--- src/rtl/meteor_pkg.sv ---
// rtl/meteor_pkg.sv - shared constants, slot record and FSM states for the meteor spawner
package meteor_pkg;

    localparam int SCREEN_W  = 640;
    localparam int SCREEN_H  = 480;
    localparam int POS_W     = 10;
    localparam int SPD_W     = 3;
    localparam int IDX_W     = 3;
    // Slot storage is always sized for the largest pool so a 3-bit index never overruns it.
    localparam int MAX_SLOTS = 8;

    typedef struct packed {
        logic             active;
        logic [POS_W-1:0] x;
        logic [POS_W-1:0] y;
        logic [SPD_W-1:0] vx;
        logic [SPD_W-1:0] vy;
        logic             dir;
    } meteor_t;

    typedef enum logic [1:0] {
        ST_IDLE,
        ST_MOVE,
        ST_SPAWN
    } spawn_state_e;

    // Fold a raw random x seed back onto the visible width.
    function automatic logic [POS_W-1:0] wrap_spawn_x(
        input logic [POS_W-1:0] pos,
        input logic [POS_W:0]   limit
    );
        logic [POS_W:0] ext;
        ext = {1'b0, pos};
        if (ext < limit) begin
            wrap_spawn_x = pos;
        end else begin
            wrap_spawn_x = POS_W'(ext - limit);
        end
    endfunction

endpackage

--- src/rtl/meteor_step.sv ---
// rtl/meteor_step.sv - combinational next position and off-screen test for one meteor slot
module meteor_step #(
    parameter int SCREEN_W = meteor_pkg::SCREEN_W,
    parameter int SCREEN_H = meteor_pkg::SCREEN_H
) (
    input  logic [meteor_pkg::POS_W-1:0] x,
    input  logic [meteor_pkg::POS_W-1:0] y,
    input  logic [meteor_pkg::SPD_W-1:0] vx,
    input  logic [meteor_pkg::SPD_W-1:0] vy,
    input  logic                         dir,
    output logic [meteor_pkg::POS_W-1:0] x_next,
    output logic [meteor_pkg::POS_W-1:0] y_next,
    output logic                         off_screen
);
    import meteor_pkg::*;

    localparam logic [POS_W:0] W_LIM = (POS_W+1)'(SCREEN_W);
    localparam logic [POS_W:0] H_LIM = (POS_W+1)'(SCREEN_H);

    logic [POS_W:0]   vx_ext;
    logic [POS_W:0]   vy_ext;
    logic [POS_W:0]   x_sum;
    logic [POS_W:0]   y_sum;
    logic [POS_W-1:0] x_diff;
    logic             underflow;

    // Sums are one bit wider than a position so the edge compare sees the carry.
    always_comb begin
        vx_ext     = {{(POS_W+1-SPD_W){1'b0}}, vx};
        vy_ext     = {{(POS_W+1-SPD_W){1'b0}}, vy};
        x_sum      = {1'b0, x} + vx_ext;
        y_sum      = {1'b0, y} + vy_ext;
        x_diff     = x - vx_ext[POS_W-1:0];
        underflow  = ({1'b0, x} < vx_ext);
        y_next     = y_sum[POS_W-1:0];
        off_screen = (y_sum >= H_LIM);
        if (dir) begin
            x_next     = x_diff;
            off_screen = off_screen | underflow;
        end else begin
            x_next     = x_sum[POS_W-1:0];
            off_screen = off_screen | (x_sum >= W_LIM);
        end
    end

endmodule

--- src/rtl/meteor_spawner.sv ---
// rtl/meteor_spawner.sv - meteor slot pool: per-frame move, retire and spawn sequencer
module meteor_spawner #(
    parameter int NUM_METEORS    = 4,
    parameter int SPAWN_INTERVAL = 32,
    parameter int SCREEN_W       = meteor_pkg::SCREEN_W,
    parameter int SCREEN_H       = meteor_pkg::SCREEN_H
) (
    input  logic                                     Clk,
    input  logic                                     Reset,
    input  logic                                     frame_tick,
    input  logic                                     enable,
    input  logic [meteor_pkg::POS_W-1:0]             rand_pos,
    input  logic [meteor_pkg::SPD_W-1:0]             rand_x_speed,
    input  logic [meteor_pkg::SPD_W-1:0]             rand_y_speed,
    input  logic                                     rand_sign,
    input  logic                                     kill_valid,
    input  logic [meteor_pkg::IDX_W-1:0]             kill_idx,
    output logic [NUM_METEORS*meteor_pkg::POS_W-1:0] meteor_x,
    output logic [NUM_METEORS*meteor_pkg::POS_W-1:0] meteor_y,
    output logic [NUM_METEORS-1:0]                   meteor_active,
    output logic                                     busy,
    output logic [15:0]                              spawn_count
);
    import meteor_pkg::*;

    localparam logic [IDX_W-1:0] LAST_IDX     = IDX_W'(NUM_METEORS-1);
    localparam logic [IDX_W:0]   NUM_LIM      = (IDX_W+1)'(NUM_METEORS);
    localparam logic [7:0]       TIMER_RELOAD = 8'(SPAWN_INTERVAL-1);
    localparam logic [POS_W:0]   W_LIM        = (POS_W+1)'(SCREEN_W);

    spawn_state_e     state_q, state_d;
    logic [IDX_W-1:0] idx_q, idx_d;
    logic [15:0]      count_q, count_d;
    logic [7:0]       timer_q, timer_d;
    meteor_t          slots_q [MAX_SLOTS];
    meteor_t          slots_d [MAX_SLOTS];

    meteor_t          cur;
    logic [POS_W-1:0] step_x;
    logic [POS_W-1:0] step_y;
    logic             step_off;
    logic             free_found;
    logic [IDX_W-1:0] free_idx;

    // One stepper serves every slot; the MOVE index selects which slot feeds it.
    assign cur = slots_q[idx_q];

    meteor_step #(
        .SCREEN_W (SCREEN_W),
        .SCREEN_H (SCREEN_H)
    ) u_step (
        .x          (cur.x),
        .y          (cur.y),
        .vx         (cur.vx),
        .vy         (cur.vy),
        .dir        (cur.dir),
        .x_next     (step_x),
        .y_next     (step_y),
        .off_screen (step_off)
    );

    // Lowest-index inactive slot is the spawn target.
    always_comb begin
        free_found = 1'b0;
        free_idx   = '0;
        for (int i = NUM_METEORS-1; i >= 0; i--) begin
            if (!slots_q[i].active) begin
                free_found = 1'b1;
                free_idx   = IDX_W'(i);
            end
        end
    end

    // Sequencer next state: move slots one per cycle, then one spawn decision; kill applied last so it wins.
    always_comb begin
        state_d = state_q;
        idx_d   = idx_q;
        count_d = count_q;
        timer_d = timer_q;
        for (int i = 0; i < MAX_SLOTS; i++) begin
            slots_d[i] = slots_q[i];
        end

        case (state_q)
            ST_IDLE: begin
                if (frame_tick) begin
                    state_d = ST_MOVE;
                    idx_d   = '0;
                end
            end
            ST_MOVE: begin
                if (cur.active) begin
                    slots_d[idx_q].x = step_x;
                    slots_d[idx_q].y = step_y;
                    if (step_off) begin
                        slots_d[idx_q].active = 1'b0;
                    end
                end
                if (idx_q == LAST_IDX) begin
                    state_d = ST_SPAWN;
                end else begin
                    idx_d = idx_q + 1'b1;
                end
            end
            ST_SPAWN: begin
                state_d = ST_IDLE;
                if (timer_q != '0) begin
                    timer_d = timer_q - 8'd1;
                end else if (enable && free_found) begin
                    slots_d[free_idx].active = 1'b1;
                    slots_d[free_idx].x      = wrap_spawn_x(rand_pos, W_LIM);
                    slots_d[free_idx].y      = '0;
                    slots_d[free_idx].vx     = rand_x_speed;
                    slots_d[free_idx].vy     = (rand_y_speed == '0) ? SPD_W'(1) : rand_y_speed;
                    slots_d[free_idx].dir    = rand_sign;
                    count_d                  = count_q + 16'd1;
                    timer_d                  = TIMER_RELOAD;
                end
            end
            default: begin
                state_d = ST_IDLE;
            end
        endcase

        if (kill_valid && ({1'b0, kill_idx} < NUM_LIM)) begin
            slots_d[kill_idx].active = 1'b0;
        end

        for (int i = NUM_METEORS; i < MAX_SLOTS; i++) begin
            slots_d[i] = '0;
        end
    end

    // State registers with asynchronous reset.
    always_ff @(posedge Clk or posedge Reset) begin
        if (Reset) begin
            state_q <= ST_IDLE;
            idx_q   <= '0;
            count_q <= '0;
            timer_q <= TIMER_RELOAD;
            for (int i = 0; i < MAX_SLOTS; i++) begin
                slots_q[i] <= '0;
            end
        end else begin
            state_q <= state_d;
            idx_q   <= idx_d;
            count_q <= count_d;
            timer_q <= timer_d;
            for (int i = 0; i < MAX_SLOTS; i++) begin
                slots_q[i] <= slots_d[i];
            end
        end
    end

    // Flatten slot records onto the packed output buses.
    always_comb begin
        meteor_x      = '0;
        meteor_y      = '0;
        meteor_active = '0;
        for (int i = 0; i < NUM_METEORS; i++) begin
            meteor_x[i*POS_W +: POS_W] = slots_q[i].x;
            meteor_y[i*POS_W +: POS_W] = slots_q[i].y;
            meteor_active[i]           = slots_q[i].active;
        end
        busy        = (state_q != ST_IDLE);
        spawn_count = count_q;
    end

endmodule

--- config.mk ---
export PLATFORM = asap7
export DESIGN_NAME = meteor_spawner
export DESIGN_NICKNAME = d
export VERILOG_FILES = /design/src/rtl/meteor_pkg.sv /design/src/rtl/meteor_step.sv /design/src/rtl/meteor_spawner.sv
export SDC_FILE = /design/constraint.sdc
export NUM_CORES = 1
export LEC_CHECK = 0
export ABC_AREA = 1
export BUFFER_PORTS_ARGS = -buffer_cell BUFx2_ASAP7_75t_R
export CORE_UTILIZATION = 30
export CORNER = BC
export DETAILED_ROUTE_END_ITERATION = 8
export SKIP_LAST_GASP = 1
export SLEW_MARGIN = 30
export SYNTH_ARGS = -nofsm -noshare
export SYNTH_HDL_FRONTEND = slang
export SYNTH_SLANG_ARGS = --single-unit
export TNS_END_PERCENT = 10
--- constraint.sdc ---
# times in ps, capacitances in fF
create_clock -name Clk -period 500 [get_ports Clk]
set_input_delay 0 -clock Clk [delete_from_list [all_inputs] [get_ports Clk]]
set_output_delay 0 -clock Clk [all_outputs]
set_load 0.5 [all_outputs]
==> impl_metrics.ini, run 1 <==
[outcome]
status = finished clean

[worst_setup_path]
critPathMaxFanout = 31
path_delay_family = simple AND/OR/NAND/NOR gates
endpoint_kind = flip-flop
crit_type = reg2reg
arrival_ps = 430
critPathRequiredTime_ps = 541
cp_slowest_cell = NOR2x2
path_common_cell = OAI21x1
crit_buf_inv = 3
crit_path_max_incr_delay_ps = 61
cp_cell_sequence = BUFx3 -> NOR2x2 -> INVx2 -> OAI22x1 -> OAI21x1 -> OAI21x1 -> NAND2x1 -> AOI21x1 -> NAND3x2 -> OAI21x1 -> NOR2x1 -> NAND3x1 -> AOI21x1 -> BUFx2
startpoint_type = flip-flop

[drt]
drtAntennaViolNets = 0
wl_um = 4093
routed_via_density = 7.164
m4_length_um = 417
via_count = 11270
drc_errors = 0
wl_m3_um = 1979
drt_iter0_markers = 170
drt-m2-wl_um = 1610
wl_per_cell_um = 2.602
drtPass1Iterations = 4

[synth]
syn_area_per_cell_um2 = 0.1307
yosysWarnings = 1
ys_seq_area_frac = 0.3687
syn_area_um2 = 145.0
synthXorXnorAreaFrac = 0.03661
synth_top_flop_cell = DFFASRHQNx1
synth-compound-area-share = 0.2811
yosys.area_share.simple = 0.1806
ys_types = 45
ys_async_sr_fraction = 1.000
synthCells = 1109
ys_seq_elements = 141
synthAdderAreaFrac = 0.001408
synth_comb_area_leader = compound AO/OA/AOI/OAI gates

[min_path]
hold_class = in2reg

[power]
power.density_nw_per_um2 = 17840
p_leak_nw = 91.42
power_w = 0.003079
ir_drop_v = 0.007675

[sta]
finalSetupViolCount = 0
skew_ps = 19.27
max_freq_mhz = 2573
period_share = 0.7773
hold_viol = 0
finalCriticalPeriod_ps = 388.6
timing.hold.ws_ps = 0.2193
tns_ps = 0
slew_headroom = 0.5647
final_max_slew_viol_count = 0
rsz0062_at_grt = no
worst_slew_pin_slew_ps = 139.3

[global_route]
grt_first_pass_wirelength_um = 5969
gr-total-overflow = 0
track_usage = 0.08486
grt_max_degree = 67
grt_pass1_vias = 10040

[clocking]
numCtsBuffers = 17
cts_resized = 0
cts-htree-levels = 4
cts_tree = done
cts_root_buffer = BUFx8
clkTransAtPathRegs_ps = 11
cts_buffer_depth = 2
insertion_delay_ps = 73
cts_sinks = 141

[finish]
nFillCells = 2319
final_area_um2 = 172.6
syn2layout_area_growth_pct = 19.07
final_layout_size_suffix_gt1_frac = 0.2927
diodes = 0
layout.nets = 1424

[floorplanning]
placementRows = 81
core_um2 = 479.5
ios = 126
die_x_um = 23.98
die_h_um = 23.98
die_area_um2 = 575.1
start_util = 0.3023

[placed_design]
hpwl_um = 2915
place_area_um2 = 155.9
io_buffers = 125
place_congestion = 0.5879

[flow_run]
drv_cap = 0
[area by class of cell]
| class | count | area, um2 | area share |
|---|---|---|---|
| Clock inverter | 10 | 1.910 | 0.01107 |
| Tie cell | 141 | 6.167 | 0.03573 |
| Clock buffer | 22 | 6.197 | 0.03590 |
| Multi-Input combinational cell | 654 | 72.45 | 0.4197 |
| Tap cell | 162 | 4.724 | 0.02737 |
| Timing Repair Buffer | 256 | 19.20 | 0.1113 |
| Inverter | 187 | 8.500 | 0.04925 |
| Sequential cell | 141 | 53.45 | 0.3097 |
[Yosys cell counts (7+ instances only)]
cell type,n,area (um2)
INVx1,178,7.786
DFFASRHQNx1,141,53.45
BUFx2,109,7.946
AO21x1,96,8.398
NOR2x1,91,7.961
OAI21x1,78,9.098
NAND2x1,75,6.561
AOI22x1,58,8.456
AOI21x1,39,4.549
AO22x1,29,3.805
XOR2x2,27,4.330
AND3x1,26,2.274
OA21x2,25,2.552
AND2x2,23,2.012
AO32x1,10,1.166
NAND2x2,10,1.458
NOR2x2,10,1.458
NAND3x1,8,1.283
OR4x1,7,0.7144
[timing repair]
item,4_1_cts,5_1_grt
endpoints found under the hold margin,156,38
hold buffers,100,14
setup buffers,0,0
[logic make-up after synthesis]
group	count (synthesis)
buffers and inverters	313
DFF	141
AOI/OAI and AO/OA	353
other	1
xor gates and xnor gates	33
adders and majority gates	1
and+or+nand+nor	267
[registers in the layout, summed over array words and instances (netlist names)]
name / flops
slots_q: 28
idx_q: 3
timer_q: 8
spawn_count: 16
meteor_y: 40
meteor_active: 4
state_q: 2
meteor_x: 40
[final timing paths]
kind                       cells past startpoint  slack [ps]               end          from
min in group asynchronous                      7          13      meteor_y[25]         Reset
hold reg to reg                                1          39      slots_q[112]  slots_q[112]
setup reg to reg                              14         111  meteor_active[3]      idx_q[0]
setup / recovery                              14         111  meteor_active[3]      idx_q[0]
hold / removal                                 7         0.2      meteor_x[15]   rand_pos[5]
max in group asynchronous                      8         406       meteor_x[5]         Reset
[placed cells by master, fill, tap and decap left out, types with 4 or more instances in the layout]
cell and n:
AND2x2 23, AO21x1 96, OR2x2 5, INVx5 5, BUFx2 240, NAND3x1 8
TIEHIx1 141, AO32x1 10, AND3x1 26, NAND2x2 10, BUFx16f 17, AOI211x1 4
NOR2x1 91, XOR2x2 27, OR4x1 7, OA21x2 25, AO221x1 4, XNOR2x2 5
NAND2x1 75, OAI21x1 78, AOI22x1 58, DFFASRHQNx1 141, INVx1 177, INVx3 6
AO22x1 29, OAI22x1 6, AOI21x1 39, NOR2x2 10, BUFx3 15
[tightest hold or removal path: cells and delay by family]
kind | cells | cell delay [ps]
buf+inv | 5 | 63
compound gates | 2 | 16
[per-layer routing]
layer	part of all wire	global-route usage
M2	0.39	0.2021
M3	0.48	0.1674
M4	0.10	0.02748
M5	0.021	0.01834
M6	0	0
M7	0	0
[report_power, final]
| group | switching (W) | total, W | internal (W) |
|---|---|---|---|
| sequential | 0.0000967 | 0.000614 | 0.000517 |
| clock | 0.000225 | 0.000600 | 0.000374 |
| combinational | 0.00114 | 0.00187 | 0.000721 |
| total | 0.00147 | 0.00308 | 0.00161 |
[through the flow]
stage,setup slack (ps),utilization,std cells
after floorplan,128.9,-,1249
after global placement,130.5,0.3251,1426
after detailed placement,125.6,0.3251,1426
after CTS,112.3,0.3572,1558
after global routing,95.84,0.3600,1573
final,111.4,0.3600,1573
Note: power is estimated with default switching activity, not from simulation.
==> run 2: changes to the inputs <==
Clock period 500 ps to 320 ps, I/O delays scaled along.
==> run 2 against run 1 <==
Wire length about the same. Final cell count increased by 1.8%. Non-clock buffer count increased by 29. Clock power increased by 48%. Sequential power increased by 53%. Sequential share of layout area decreased by 0.36 points. Critical path type unchanged. Clock skew decreased by 12 ps. Die area unchanged. Design area increased by 1.2%. Count of clock-buffer cells in the layout decreased by 1.
==> impl_metrics.ini, run 2 (same netlist as run 1, synthesis figures left out) <==
[outcome]
status = finished clean

[sta]
setup_ws_ps = 7.900
skew_ps = 7.530
hold_viol = 0
rsz0062_at_grt = yes
period_share = 0.9753
final_max_slew_viol_count = 0
slew_headroom = 0.6144
max_freq_mhz = 3204
worst_slew_pin_slew_ps = 123.4
finalCriticalPeriod_ps = 312.1
finalSetupViolCount = 0
timing.hold.ws_ps = 2.472

[floorplanning]
die_x_um = 23.98
placementRows = 81
ios = 126
die_h_um = 23.98
start_util = 0.3023
core_um2 = 479.5
die_area_um2 = 575.1

[power]
p_leak_nw = 94.84
power_w = 0.004907
power.density_nw_per_um2 = 28100
ir_drop_v = 0.01082

[global_route]
gr-total-overflow = 0
track_usage = 0.08538
grt_max_degree = 40
grt_first_pass_wirelength_um = 6065
grt_pass1_vias = 10270

[finish]
final_layout_size_suffix_gt1_frac = 0.3076
fin_cells = 1602
syn2layout_area_growth_pct = 20.46
final_common_cell = BUFx2
layout.nets = 1454
diodes = 0
most-common-layout-cells = BUFx2, INVx1, DFFASRHQNx1, TIEHIx1, AO21x1

[clocking]
cts-htree-levels = 4
cts_sinks = 141
cts_root_buffer = BUFx8
cts_tree = done
clkTransAtPathRegs_ps = 10
numCtsBuffers = 17
cts_buffer_depth = 2
insertion_delay_ps = 62

[drt]
drc_errors = 0
wl_per_cell_um = 2.553
drtAntennaViolNets = 0
wl_um = 4090
drtPass1Iterations = 4
routed_via_density = 7.051
via_count = 11300
drt_iter0_markers = 299

[worst_setup_path]
arrival_ps = 367
critPathRequiredTime_ps = 375
critPathMaxFanout = 13
endpoint_kind = flip-flop
startpoint_type = flip-flop
crit_type = reg2reg

[placed_design]
place_congestion = 0.5906
hpwl_um = 2993
io_buffers = 125
place_ws_ps = 7.741
dp.cells = 1458

[min_path]
hold_class = in2reg

[flow_run]
drv_cap = 0
## run 2: changes by cell type in the layout (fill, tap and decap cells not counted), sizes merged
cell / previous run / this run
CKINVDC: 4 / 0
BUF: 278 / 306
NOR2: 101 / 102
INV: 193 / 197
## run 2: report_power, final
group / switching (W) / internal, W / leakage (nW)
Sequential: 0.000133 / 0.000809 / 16.0
Combinational: 0.00184 / 0.00124 / 72.1
Clock: 0.000339 / 0.000551 / 6.70
Total: 0.00231 / 0.00260 / 94.8
## run 2: stage by stage
stage,util,cell area [um2],setup TNS [ps]
final,0.3642,174.6,0
after CTS,0.3613,173.2,0
after floorplan,-,151.1,0
after detailed placement,0.3315,159.0,0
after global placement,0.3315,159.0,0
after global routing,0.3642,174.6,-1.768
## run 2: critical path, cell delays in order (launching register included)
cell	delay [ps]
DFFASRHQNx1	49
AND3x1	28
AND3x1	27
AND3x4	25
AND3x4	24
NAND2x2	12
NOR2x1	14
NOR2x1	42
BUFx3	30
AOI22x1	10
BUFx2	16
OAI21x1	7
BUFx2	16
## run 2: worst paths after layout
path | startpoint | endpoint | slack [ps] | cells past startpoint
worst max-delay path | timer_q[0] | meteor_x[4] | 8 | 12
worst min-delay path | rand_x_speed[1] | slots_q[145] | 2 | 7
worst max register to register | timer_q[0] | meteor_x[4] | 8 | 12
worst min register to register | slots_q[112] | slots_q[112] | 39 | 1
max in group asynchronous | Reset | idx_q[1] | 233 | 7
min in group asynchronous | Reset | idx_q[0] | 3 | 6
## run 2: repair_timing
action / CTS / global route
setup buffers: 0 / 11
hold buffers: 101 / 0
endpoints found under the setup margin: 0 / 35
gates resized for setup: 0 / 7
endpoints found under the hold margin: 131 / 0
## run 2: per-layer routing
metal | vias to the layer above | wire length [um] | track usage
M2 | 6412 | 1613 | 0.2083
M4 | 89 | 434 | 0.02675
M7 | - | 0 | 0
M5 | 0 | 70 | 0.01529
M3 | 739 | 1971 | 0.1674
M6 | 0 | 0 | 0
M1 | 4056 | - | -
## run 2: cell type report
| type | instances | area [um2] |
|---|---|---|
| sequential | 141 | 53.45 |
| fill | 2358 | 304.9 |
| multi-input combinational | 655 | 72.73 |
| clock buffer | 21 | 5.963 |
| timing repair buffer | 285 | 22.10 |
| clock inverter | 10 | 0.9623 |
| tie | 141 | 6.167 |
| tap | 162 | 4.724 |
| inverter | 187 | 8.515 |
